**src/rtl/tt_um_ringosc_freq_meter_if.sv**
```systemverilog
// ---------------------------------------------------------------------------
// tt_um_ringosc_freq_meter_if
// Bundles the standard Tiny Tapeout pin set used by the ring-oscillator
// frequency meter. Signal names are kept identical to the Tiny Tapeout pins.
//   ui_in   [7:0] : dedicated inputs  (sig, start, cont, byte_sel)
//   uo_out  [7:0] : dedicated outputs (selected result byte)
//   uio_in  [7:0] : bidirectional inputs (unused)
//   uio_out [7:0] : bidirectional outputs (busy, done, ovf, sig_sync)
//   uio_oe  [7:0] : bidirectional output enables
//   ena           : design enable (ignored)
// Modports: master = environment driving the pins, slave = the meter.
// ---------------------------------------------------------------------------
interface tt_um_ringosc_freq_meter_if;
    logic [7:0] ui_in;
    logic [7:0] uo_out;
    logic [7:0] uio_in;
    logic [7:0] uio_out;
    logic [7:0] uio_oe;
    logic       ena;

    modport master (
        output ui_in, uio_in, ena,
        input  uo_out, uio_out, uio_oe
    );

    modport slave (
        input  ui_in, uio_in, ena,
        output uo_out, uio_out, uio_oe
    );
endinterface

```
**src/rtl/tt_um_ringosc_freq_meter.sv**
```systemverilog
// ---------------------------------------------------------------------------
// tt_um_ringosc_freq_meter
// Counts rising edges of an asynchronous input (ui_in[0]) over a gate window
// of 2^GATE_LOG2 clk cycles and latches the count into a result register that
// is read one byte at a time on uo_out.
//
// Parameters:
//   GATE_LOG2 : gate window is 2^GATE_LOG2 clk cycles (default 10)
//   CNT_W     : edge counter / result width, 8..16 (default 16)
// Ports:
//   clk   : system clock
//   rst_n : asynchronous active-low reset
//   tt_if : Tiny Tapeout pins (slave side)
//           ui_in[0] sig, [1] start (rising edge), [2] cont, [3] byte_sel
//           uo_out   result[7:0] or result[CNT_W-1:8] zero-extended
//           uio_out  [0] busy, [1] done, [2] ovf, [3] sig_sync, [7:4] 0
//           uio_oe   constant 8'h0F
// Optional feature macro: FREQ_METER_CONT_EN
//   defined   : ui_in[2] enables back-to-back continuous windows
//   undefined : ui_in[2] ignored, every window ends in IDLE
// ---------------------------------------------------------------------------
module tt_um_ringosc_freq_meter #(
    parameter int GATE_LOG2 = 10,
    parameter int CNT_W     = 16
) (
    input  logic                       clk,
    input  logic                       rst_n,
    tt_um_ringosc_freq_meter_if.slave  tt_if
);

    typedef enum logic {IDLE = 1'b0, GATE = 1'b1} state_t;

    localparam logic [GATE_LOG2-1:0] TIMER_MAX = '1;
    localparam logic [GATE_LOG2-1:0] TIMER_ONE = GATE_LOG2'(1);
    localparam logic [CNT_W-1:0]     CNT_MAX   = '1;
    localparam logic [CNT_W-1:0]     CNT_ONE   = CNT_W'(1);

    state_t                 state_q, state_d;
    logic [GATE_LOG2-1:0]   timer_q, timer_d;
    logic [CNT_W-1:0]       edge_cnt_q, edge_cnt_d;
    logic                   ovf_run_q, ovf_run_d;
    logic [CNT_W-1:0]       result_q, result_d;
    logic                   ovf_q, ovf_d;
    logic                   done_q, done_d;

    // Two-flop synchronisers plus one delayed copy for edge detection.
    logic [1:0]             sig_sync_q, start_sync_q;
    logic                   sig_prev_q, start_prev_q;
    logic                   sig_rise, start_rise;

    logic                   cont;
    logic                   unused_ok;
    logic [CNT_W-1:0]       cnt_step;
    logic                   ovf_step;
    logic                   sat;
    logic [15:0]            result_ext;

`ifdef FREQ_METER_CONT_EN
    assign cont      = tt_if.ui_in[2];
    assign unused_ok = &{1'b0, tt_if.ena, tt_if.uio_in, tt_if.ui_in[7:4]};
`else
    assign cont      = 1'b0;
    assign unused_ok = &{1'b0, tt_if.ena, tt_if.uio_in, tt_if.ui_in[7:4],
                         tt_if.ui_in[2]};
`endif

    assign sig_rise   = sig_sync_q[1]   & ~sig_prev_q;
    assign start_rise = start_sync_q[1] & ~start_prev_q;

    always_ff @(posedge clk or negedge rst_n) begin
        if (!rst_n) begin
            sig_sync_q   <= 2'b00;
            start_sync_q <= 2'b00;
            sig_prev_q   <= 1'b0;
            start_prev_q <= 1'b0;
            state_q      <= IDLE;
            timer_q      <= '0;
            edge_cnt_q   <= '0;
            ovf_run_q    <= 1'b0;
            result_q     <= '0;
            ovf_q        <= 1'b0;
            done_q       <= 1'b0;
        end else begin
            sig_sync_q   <= {sig_sync_q[0], tt_if.ui_in[0]};
            start_sync_q <= {start_sync_q[0], tt_if.ui_in[1]};
            sig_prev_q   <= sig_sync_q[1];
            start_prev_q <= start_sync_q[1];
            state_q      <= state_d;
            timer_q      <= timer_d;
            edge_cnt_q   <= edge_cnt_d;
            ovf_run_q    <= ovf_run_d;
            result_q     <= result_d;
            ovf_q        <= ovf_d;
            done_q       <= done_d;
        end
    end

    always_comb begin
        state_d    = state_q;
        timer_d    = timer_q;
        edge_cnt_d = edge_cnt_q;
        ovf_run_d  = ovf_run_q;
        result_d   = result_q;
        ovf_d      = ovf_q;
        done_d     = done_q;

        // Count this cycle's edge (saturating); an edge arriving at the
        // ceiling is remembered as an overflow instead of wrapping.
        sat      = (edge_cnt_q == CNT_MAX);
        cnt_step = edge_cnt_q;
        if (sig_rise && !sat) begin
            cnt_step = edge_cnt_q + CNT_ONE;
        end
        ovf_step = ovf_run_q | (sig_rise & sat);

        case (state_q)
            IDLE: begin
                if (start_rise) begin
                    state_d    = GATE;
                    timer_d    = TIMER_MAX;
                    edge_cnt_d = '0;
                    ovf_run_d  = 1'b0;
                    done_d     = 1'b0;
                end
            end
            GATE: begin
                if (timer_q == '0) begin
                    // Last window cycle: latch the count including this
                    // cycle's edge, then either reload or stop.
                    result_d = cnt_step;
                    ovf_d    = ovf_step;
                    done_d   = 1'b1;
                    if (cont) begin
                        timer_d    = TIMER_MAX;
                        edge_cnt_d = '0;
                        ovf_run_d  = 1'b0;
                    end else begin
                        state_d = IDLE;
                    end
                end else begin
                    timer_d    = timer_q - TIMER_ONE;
                    edge_cnt_d = cnt_step;
                    ovf_run_d  = ovf_step;
                end
            end
            default: state_d = IDLE;
        endcase
    end

    // Zero-extend so the upper byte reads 0 when CNT_W is 8.
    assign result_ext   = 16'(result_q);
    assign tt_if.uo_out = tt_if.ui_in[3] ? result_ext[15:8] : result_ext[7:0];
    assign tt_if.uio_out = {4'b0000, sig_sync_q[1], ovf_q, done_q,
                            (state_q == GATE)};
    assign tt_if.uio_oe  = 8'h0F;

endmodule

```
**src/flat_wrapper.sv**
```systemverilog
// flat-port wrapper written by rule: the top's interface ports become plain ports
module tt_um_ringosc_freq_meter_flat 
#(
    parameter int GATE_LOG2 = 10,
    parameter int CNT_W     = 16
)
  (clk, rst_n, tt_if_ui_in, tt_if_uio_in, tt_if_ena, tt_if_uo_out, tt_if_uio_out, tt_if_uio_oe);
  tt_um_ringosc_freq_meter_if tt_if_i ();
  input  logic clk;
  input  logic rst_n;
  input wire logic [$bits(tt_if_i.ui_in)-1:0] tt_if_ui_in;
  input wire logic [$bits(tt_if_i.uio_in)-1:0] tt_if_uio_in;
  input wire logic [$bits(tt_if_i.ena)-1:0] tt_if_ena;
  output wire logic [$bits(tt_if_i.uo_out)-1:0] tt_if_uo_out;
  output wire logic [$bits(tt_if_i.uio_out)-1:0] tt_if_uio_out;
  output wire logic [$bits(tt_if_i.uio_oe)-1:0] tt_if_uio_oe;
  assign tt_if_i.ui_in = tt_if_ui_in;
  assign tt_if_i.uio_in = tt_if_uio_in;
  assign tt_if_i.ena = tt_if_ena;
  assign tt_if_uo_out = tt_if_i.uo_out;
  assign tt_if_uio_out = tt_if_i.uio_out;
  assign tt_if_uio_oe = tt_if_i.uio_oe;
  tt_um_ringosc_freq_meter #(.GATE_LOG2(GATE_LOG2), .CNT_W(CNT_W)) u_core (.clk(clk), .rst_n(rst_n), .tt_if(tt_if_i));
endmodule
```
**config.mk**
```make
export PLATFORM = asap7
export DESIGN_NAME = tt_um_ringosc_freq_meter_flat
export DESIGN_NICKNAME = d
export VERILOG_FILES = /design/src/rtl/tt_um_ringosc_freq_meter_if.sv /design/src/rtl/tt_um_ringosc_freq_meter.sv /design/src/flat_wrapper.sv
export SDC_FILE = /design/constraint.sdc
export NUM_CORES = 1
export LEC_CHECK = 0
export BUFFER_PORTS_ARGS = -buffer_cell BUFx2_ASAP7_75t_R
export CAP_MARGIN = 0
export CORE_ASPECT_RATIO = 0.9
export CORE_MARGIN = 1
export CORE_UTILIZATION = 50
export CORNER = BC
export CTS_CLUSTER_SIZE = 28
export DETAILED_ROUTE_END_ITERATION = 8
export PLACE_DENSITY = 0.74
export SYNTH_ARGS = -nofsm -noshare
export SYNTH_HDL_FRONTEND = slang
export SYNTH_SLANG_ARGS = --single-unit
```
**constraint.sdc**
```tcl
# times in ps, capacitances in fF
create_clock -name clk -period 240 [get_ports clk]
set_input_delay 60 -clock clk [delete_from_list [all_inputs] [get_ports clk]]
set_output_delay 60 -clock clk [all_outputs]
set_load 2 [all_outputs]
```
* Yosys cells after proc, flatten, opt, wreduce, memory -nomap -nowiden
Cells that the tools add are included.
Word-level totals: output and inout bits 24, bits in registers 52, word-level logic and storage cells 46, input port bits 19
Operators by class: equal/unequal tests 4, bitwise gates (word level) 7, reduce and logical (&&, ||, !) cells 6, $add $sub $neg 2, muxes and demuxes 16
Operators with widths (number):
- 2-to-1 mux 16 bit | 3
- case mux 16 bit (2 select lines) | 1
- 2-to-1 mux 10 bit | 2
- case mux 10 bit (2 select lines) | 1
- adder 16 x 1 -> 16 bit (second input constant) | 1
- equality test 16 bit (second input constant) | 1
- logical NOT 10 bit | 1
- subtractor 10 x 1 -> 10 bit (second input constant) | 1
- 2-to-1 mux 8 bit | 1
- case mux 1 bit (2 select lines) | 3
- AND reduction 2 bit | 3
- 2-to-1 mux 1 bit | 5
- != test 2 bit (second input constant) | 2
- AND 1 bit | 3
- NOT 1 bit | 3
- != test 2 x 1 -> 1 bit (second input constant) | 1
- logical AND 1 bit | 1
- logical NOT 1 bit | 1
- OR 1 bit | 1

* Longest topological paths before layout
Gate-level depths: netlist of the first run.
word-level depth 6, mapped depth 8, mapped depth without buffers 6

* Worst setup path after synthesis of the first run
No wires, ideal clock.
path kind reg2reg, start register u_core.edge_cnt_q[0], end register u_core.result_q[9] (netlist: u_core.result_ext[9]), path buffers 1, arrival 212.6 ps, period minus slack after synthesis 227.3 ps, library setup time 14.7 ps, path slack 12.7 ps, data required time 225.3 ps, stages on the path, launching flop included 7, path through DFFASRHQNx1 > OR3x1 > OR4x2 > BUFx6f > OR4x1 > XOR2x2 > AO21x2
On the way: word-level cells in the longest chain between the ends 4, elaborated cells between the ends (all ways) 5, those cells by class 1 x add/sub; 1 x eq/ne; 1 x mux; 2 x reduce/logical
Ends and longest elaborated chain:
- start, declared | RTL line tt_um_ringosc_freq_meter.sv:40 | logic [CNT_W-1:0] edge_cnt_q, edge_cnt_d;
- start signal, assigned | RTL line tt_um_ringosc_freq_meter.sv:90 | edge_cnt_q <= edge_cnt_d;
- branches (longest 3 deep; another with adder 16 x 1 -> 16 bit)
- 2-to-1 mux 16 bit (*) | RTL line tt_um_ringosc_freq_meter.sv:111 | if (sig_rise && !sat) begin
- end signal, assigned | RTL line tt_um_ringosc_freq_meter.sv:92 | result_q <= result_d;
- end, declared | RTL line tt_um_ringosc_freq_meter.sv:42 | logic [CNT_W-1:0] result_q, result_d;
Mark *: on every way between the ends. A chain may end at the register's enable or synchronous reset.

* Final worst setup path of the first run
start register u_core.timer_q[3], end register u_core.result_q[9] (netlist: u_core.result_ext[9])
On the way: word-level cells in the longest chain between the ends 2
Ends and longest elaborated chain:
- start, declared | RTL line tt_um_ringosc_freq_meter.sv:39 | logic [GATE_LOG2-1:0] timer_q, timer_d;
- start signal, assigned | RTL line tt_um_ringosc_freq_meter.sv:89 | timer_q <= timer_d;
- logical NOT 10 bit | RTL line tt_um_ringosc_freq_meter.sv:127 | if (timer_q == '0) begin
- AND reduction 2 bit (no source line)
Every way passes these cells.

==> reports/metrics.cfg, run 1 <==
[status]
status=finished clean

[grt]
grt_pass1_wl_um=1150
grt_util_all_layers=0.0705
overflow=0
grt_pass1_vias=2589
grt_max_degree=53

[min_path]
hold_end=u_core.sig_sync_q[0]$_DFF_PN0_
min_from=tt_if_ui_in[0]
holdCritPathClass=in -> reg
hold-path-cell-count=1

[cts]
clkSinkCount=52
htreeDepth=2
path_clk_slew_ps=37
cts_resized=0
clk_path_buf_depth=2
ctsHoldBuffers=0
postCtsSetupBuffers=0
cts_buffers=5
cts_tree=done
cts_root_buffer=BUFx2
clk_latency_ps=44

[worst_setup_path]
critPathMaxFanout=13
r2r_start=u_core.timer_q[3]$_DFFE_PN0P_
crit_chain=AND5x2 -> AND2x2 -> AND3x1 -> BUFx6f -> AO21x2
r2r_slack_ps=10
critPathKind=reg -> reg
cp_top_family=simple AND/OR/NAND/NOR gates
r2r_cells=5
required_ps=273
cp.arrival_ps=263
slowest_delay_ps=58
worstSetupStartpointType=flip-flop
reg2reg_to=u_core.result_ext[9]$_DFFE_PN0P_
path_buf_inv=1
crit_path_end_kind=flip-flop
crit_slowest_cell=DFFASRHQNx1

[finish]
antenna_cells=0
finalNetCount=394
mostFrequentLayoutCells=TIEHIx1, DFFASRHQNx1, AO21x1
drive_above_1_share=0.258
syn_to_final_growth_pct=14.5
post-route-util=0.586
mostFrequentLayoutCell=TIEHIx1

[yosys]
synthesis.area_um2=42.7
synth-seq-cells=52
synth_warnings=1
ys_types=32
syn_inst=297
yosysSeqAreaShare=0.461
synth.avg_cell_area_um2=0.144

[sta]
fin_ws_ps=10.1
fin_crit_ps=230
worst_slew_pin_slew_ps=89.1
hold_viol=0
tns_ps=0
holdWs_ps=10.3
fin_crit_sh=0.958
rsz0062_at_grt=no
final-max-slew-violation-count=0
fmax_mhz=4350
finalSetupViolCount=0
skew_ps=6.02
max_slew_margin=0.722

[die]
start_util=0.512
num_io_pins=43
die_area_um2=126
coreArea_um2=83.5
die_w_um=11.7
die_y_um=10.8
rows=32

[routing]
first_iter_violations=68
ant_nets=0
dr_total_vias=2850
drcViolationCount=0
drt_wl_total_um=698
avgRoutedWirePerCell_um=1.59
dr.pass1.iters=4
vias_per_cell=6.48

[power_and_ir_drop]
seqPwrFrac=0.419
power_frac_comb=0.357
p_int_uw=456
powerDensity_nw_per_um2=14800
switching_power_uw=271
pwr-share-clk=0.225
vdd_drop_max_v=0.00370
p_leak_uw=0.0245
swShare=0.372

[placement]
port-buffer-count=16
pre_cts_slack_ps=16.1
place_congestion=0.548
hpwlAfterDp_um=506

[job]
maxCapViolations=0

[power groups by stage]
stage,registers [uW],clock network (uW),logic [uW]
2_1_floorplan,326,0,195
3_3_place_gp,311,0,255
3_5_place_dp,311,0,258
4_1_cts,304,166,259
5_1_grt,306,173,270
6_report,304,163,259
[layout make-up]
| class | instances | area, um2 |
|---|---|---|
| flip-flops and latches | 52 | 19.7 |
| inverters | 30 | 1.37 |
| repair buffers | 39 | 3.30 |
| clock buffers | 6 | 0.539 |
| multi-input cells | 183 | 19.2 |
| tie cells | 64 | 2.80 |
| clock inverters | 2 | 0.175 |
| fillers | 489 | 34.6 |
| well taps | 64 | 1.87 |
[cells by family (layout without fill, tap and decap cells)]
logic type | after synthesis | count (layout) | share of synthesized area
flip-flops | 52 | 52 | 0.461
AND/OR/NAND/NOR | 82 | 82 | 0.179
AO/OA/AOI/OAI | 90 | 90 | 0.228
other | 2 | 64 | 0.00205
buffers and inverters | 60 | 77 | 0.0880
XOR/XNOR | 11 | 11 | 0.0413
[per-layer routing]
layer | up-vias | share of wire | GRT usage | wire [um]
M1 | 1075 | - | - | -
M2 | 1612 | 0.37 | 0.156 | 259
M3 | 141 | 0.51 | 0.149 | 356
M4 | 22 | 0.087 | 0.0183 | 61
M5 | 0 | 0.030 | 0.0206 | 21
M6 | 0 | 0 | 0 | 0
M7 | - | 0 | 0 | 0
[registers in the layout (all words and copies together) (netlist names), 2 cells and up]
register,cells
u_core.start_sync_q,2
u_core.edge_cnt_q,16
u_core.result_ext,16
u_core.timer_q,10
u_core.sig_sync_q,2
[per-stage QoR]
stage | total power (uW) | std cells | area, um2
6_report | 726 | 440 | 48.9
5_1_grt | 749 | 440 | 48.9
4_1_cts | 729 | 440 | 48.9
3_5_place_dp | 569 | 432 | 48.2
3_3_place_gp | 566 | 432 | 48.2
2_1_floorplan | 520 | 359 | 45.4
[synth_stat cells]
cell type | count | area, um2
TIEHIx1 | 1 | 0.0437
INVx1 | 29 | 1.27
OAI22x1 | 2 | 0.292
AOI21x1 | 9 | 1.05
AND4x1 | 1 | 0.102
BUFx3 | 4 | 0.350
DFFASRHQNx1 | 52 | 19.7
BUFx2 | 24 | 1.75
AND5x2 | 1 | 0.292
INVx5 | 1 | 0.102
XNOR2x2 | 3 | 0.481
OA211x2 | 3 | 0.350
AO31x2 | 1 | 0.233
OR2x2 | 3 | 0.262
AND2x2 | 8 | 0.700
OR4x1 | 8 | 0.816
AO21x1 | 31 | 2.71
NAND2x1 | 16 | 1.40
AND2x4 | 1 | 0.146
TIELOx1 | 1 | 0.0437
AND3x1 | 12 | 1.05
OR4x2 | 1 | 0.117
BUFx6f | 2 | 0.292
AO21x2 | 1 | 0.102
XOR2x2 | 8 | 1.28
OR3x1 | 16 | 1.40
AOI22x1 | 5 | 0.729
NOR2x1 | 14 | 1.22
OA21x2 | 19 | 1.94
NOR3x1 | 1 | 0.160
AOI211x1 | 2 | 0.350
OAI21x1 | 17 | 1.98
[worst max-delay path by stage]
stage / start / slack, ps / depth (start not counted) / endpoint
3_5_place_dp: u_core.timer_q[3]$_DFFE_PN0P_ / 16 / 6 / u_core.result_ext[9]$_DFFE_PN0P_
6_report: u_core.timer_q[3]$_DFFE_PN0P_ / 10 / 5 / u_core.result_ext[9]$_DFFE_PN0P_
2_1_floorplan: u_core.edge_cnt_q[0]$_DFFE_PN0P_ / 13 / 6 / u_core.result_ext[9]$_DFFE_PN0P_
5_1_grt: u_core.edge_cnt_q[5]$_DFFE_PN0P_ / 5 / 5 / u_core.result_ext[14]$_DFFE_PN0P_
4_1_cts: u_core.timer_q[3]$_DFFE_PN0P_ / 12 / 5 / u_core.result_ext[9]$_DFFE_PN0P_
3_3_place_gp: u_core.timer_q[3]$_DFFE_PN0P_ / 17 / 6 / u_core.result_ext[9]$_DFFE_PN0P_
(Power assumes the default switching activity.)
==> inputs of run 2 (changes only) <==
- ABC_AREA: not set -> 1
- PLACE_DENSITY: 0.74 -> 0.73
==> run 2 against run 1 <==
Via count is 12% higher. Sequential power up 12%. Synthesized cell count is 31% higher. Critical path depth grew 3. Largest cell class is now multi-input gates. Die area increased by 20%. Routed wire length is 17% higher. Synthesized area is 24% higher. Highest routed layer unchanged. Utilization shrank 1.6 points. Register-to-register slack better by 5 ps.
==> reports/metrics.cfg, run 2 <==
[yosys]
synth_xor_area_frac=0.0303
synth_comb_area_leader=simple AND/OR/NAND/NOR gates
ys_async_sr_fraction=1.00
syn_inst=388
synth.avg_cell_area_um2=0.137
yosysSeqAreaShare=0.372
synth_area_leaders=DFFASRHQNx1, OAI21x1, NOR2x1, NAND2x1, NOR2x2
synthesis.area_um2=53.0
synth_compound_area_frac=0.188
synth-seq-cells=52
yosysTopAreaCell=DFFASRHQNx1
yosysTopAreaCellShare=0.372
synth_common_cells=NOR2x1, OAI21x1, DFFASRHQNx1
synth_most_common_cell=NOR2x1
ys_types=30
yosys.area_share.simple=0.285
synth_warnings=1
synth_fa_ha_area_frac=0
synthFlopType=DFFASRHQNx1

[cts]
cts_resized=0
clk_path_buf_depth=2
cts_buffers=5
clk_latency_ps=45
htreeDepth=2
cts_tree=done
path_clk_slew_ps=23
postCtsSetupBuffers=0
ctsHoldBuffers=0
clkSinkCount=52
cts_root_buffer=BUFx4

[finish]
mostFrequentLayoutCell=NOR2x1
syn_to_final_growth_pct=9.79
finalNetCount=478
mostFrequentLayoutCells=NOR2x1, TIEHIx1, OAI21x1
stdcell_count=530
drive_above_1_share=0.215
antenna_cells=0

[placement]
dp.cells=522
port-buffer-count=16
hpwlAfterDp_um=649
place_congestion=0.532

[sta]
rsz0062_at_grt=no
fmax_mhz=4440
final-max-slew-violation-count=0
skew_ps=3.77
worst_slew_pin_slew_ps=65.7
fin_crit_sh=0.939
fin_crit_ps=225
finalSetupViolCount=0
hold_viol=0
tns_ps=0
max_slew_margin=0.795

[worst_setup_path]
cp.arrival_ps=256
slowest_delay_ps=58
critPathMaxFanout=7
required_ps=271
worstSetupStartpointType=flip-flop
crit_path_end_kind=flip-flop
crit_slowest_cell=DFFASRHQNx1
cp_top_family=simple AND/OR/NAND/NOR gates
path_buf_inv=1
crit_chain=NAND2x2 -> NOR2x2 -> NAND2x2 -> NOR3x1 -> AOI21x1 -> BUFx3 -> OAI21x1 -> OAI21x1
critPathKind=reg -> reg

[routing]
vias_per_cell=6.00
drt_wl_total_um=818
avgRoutedWirePerCell_um=1.54
drcViolationCount=0
dr_total_vias=3182
dr.pass1.iters=2
ant_nets=0
first_iter_violations=58

[power_and_ir_drop]
vdd_drop_max_v=0.00639
p_leak_uw=0.0296
powerDensity_nw_per_um2=14400

[die]
start_util=0.519
coreArea_um2=102
num_io_pins=43
die_y_um=11.8
die_area_um2=151
die_w_um=12.9
rows=35

[status]
status=finished clean

[grt]
overflow=0
grt_util_all_layers=0.0696
grt_max_degree=35
grt_pass1_vias=2941
grt_pass1_wl_um=1380

[job]
maxCapViolations=0

[min_path]
holdCritPathClass=in -> reg

[run 2: changes by cell type after synthesis, moves of 5 or more]
cell | before | now
NOR2x1 | 14 | 58
OAI21x1 | 17 | 55
NAND2x1 | 16 | 45
AO21x1 | 31 | 8
INVx1 | 29 | 48
NOR2x2 | 0 | 17
OR3x1 | 16 | 0
OA21x2 | 19 | 6
AND3x1 | 12 | 3
AOI21x1 | 9 | 17
NAND2x2 | 0 | 8
OR4x1 | 8 | 0
NAND3x1 | 0 | 5
[run 2: final cells by class]
class | instances | area, um2
timing repair buffer | 41 | 3.53
sequential | 52 | 19.7
inverter | 51 | 2.32
multi-input combinational | 244 | 26.7
tap | 70 | 2.04
clock buffer | 7 | 0.816
fill | 569 | 43.9
tie | 64 | 2.80
clock inverter | 1 | 0.321
[run 2: worst paths after layout]
| check | slack [ps] | to | depth (start not counted) | startpoint |
|---|---|---|---|---|
| setup / recovery | 15 | u_core.edge_cnt_q[8]$_DFFE_PN0P_ | 8 | u_core.timer_q[0]$_DFFE_PN0P_ |
| hold / removal | 11 | u_core.sig_sync_q[0]$_DFF_PN0_ | 1 | tt_if_ui_in[0] |
| setup reg to reg | 15 | u_core.edge_cnt_q[8]$_DFFE_PN0P_ | 8 | u_core.timer_q[0]$_DFFE_PN0P_ |
| hold reg to reg | 32 | u_core.start_sync_q[1]$_DFF_PN0_ | 1 | u_core.start_sync_q[0]$_DFF_PN0_ |
| max in group asynchronous | 164 | u_core.edge_cnt_q[9]$_DFFE_PN0P_ | 2 | rst_n |
| min in group asynchronous | 20 | u_core.sig_sync_q[0]$_DFF_PN0_ | 1 | rst_n |
[run 2: stage by stage]
| stage | setup WS (ps) | power (uW) | hold slack (ps) | area, um2 | utilization |
|---|---|---|---|---|---|
| floorplan | 27.1 | 620 | 30.8 | 55.7 | - |
| global placement | 23.3 | 641 | 31.2 | 57.1 | 0.559 |
| detailed placement | 20.7 | 646 | 31.4 | 57.1 | 0.559 |
| CTS | 16.2 | 841 | 11.5 | 58.2 | 0.570 |
| global route | 6.83 | 866 | 9.31 | 58.2 | 0.570 |
| finish | 14.6 | 837 | 11.2 | 58.2 | 0.570 |
[run 2: worst register-to-register path, delay by kind of cell (launching register included)]
kind	cells	stage delay, ps
simple gates	4	78
buf+inv	1	27
flops	1	58
compound gates	3	48
[run 2: kinds of logic after synthesis]
| logic type | count (synthesis) |
|---|---|
| other cells | 2 |
| xor+xnor | 10 |
| compound gates | 88 |
| buf+inv | 90 |
| simple gates | 146 |
| flops | 52 |
[run 2: report_power, final]
group          internal [uW]  switching [uW]
Clock                   88.0             111
Sequential               281            59.1
Combinational            125             173
Total                    494             343
[run 2: routing by layer]
layer,up-vias,global-route usage,wire length [um]
M4,19,0.0166,70
M5,0,0.0165,18
M3,139,0.132,384
M6,0,0,0
M2,1772,0.176,344
M1,1252,-,-
M7,-,0,0
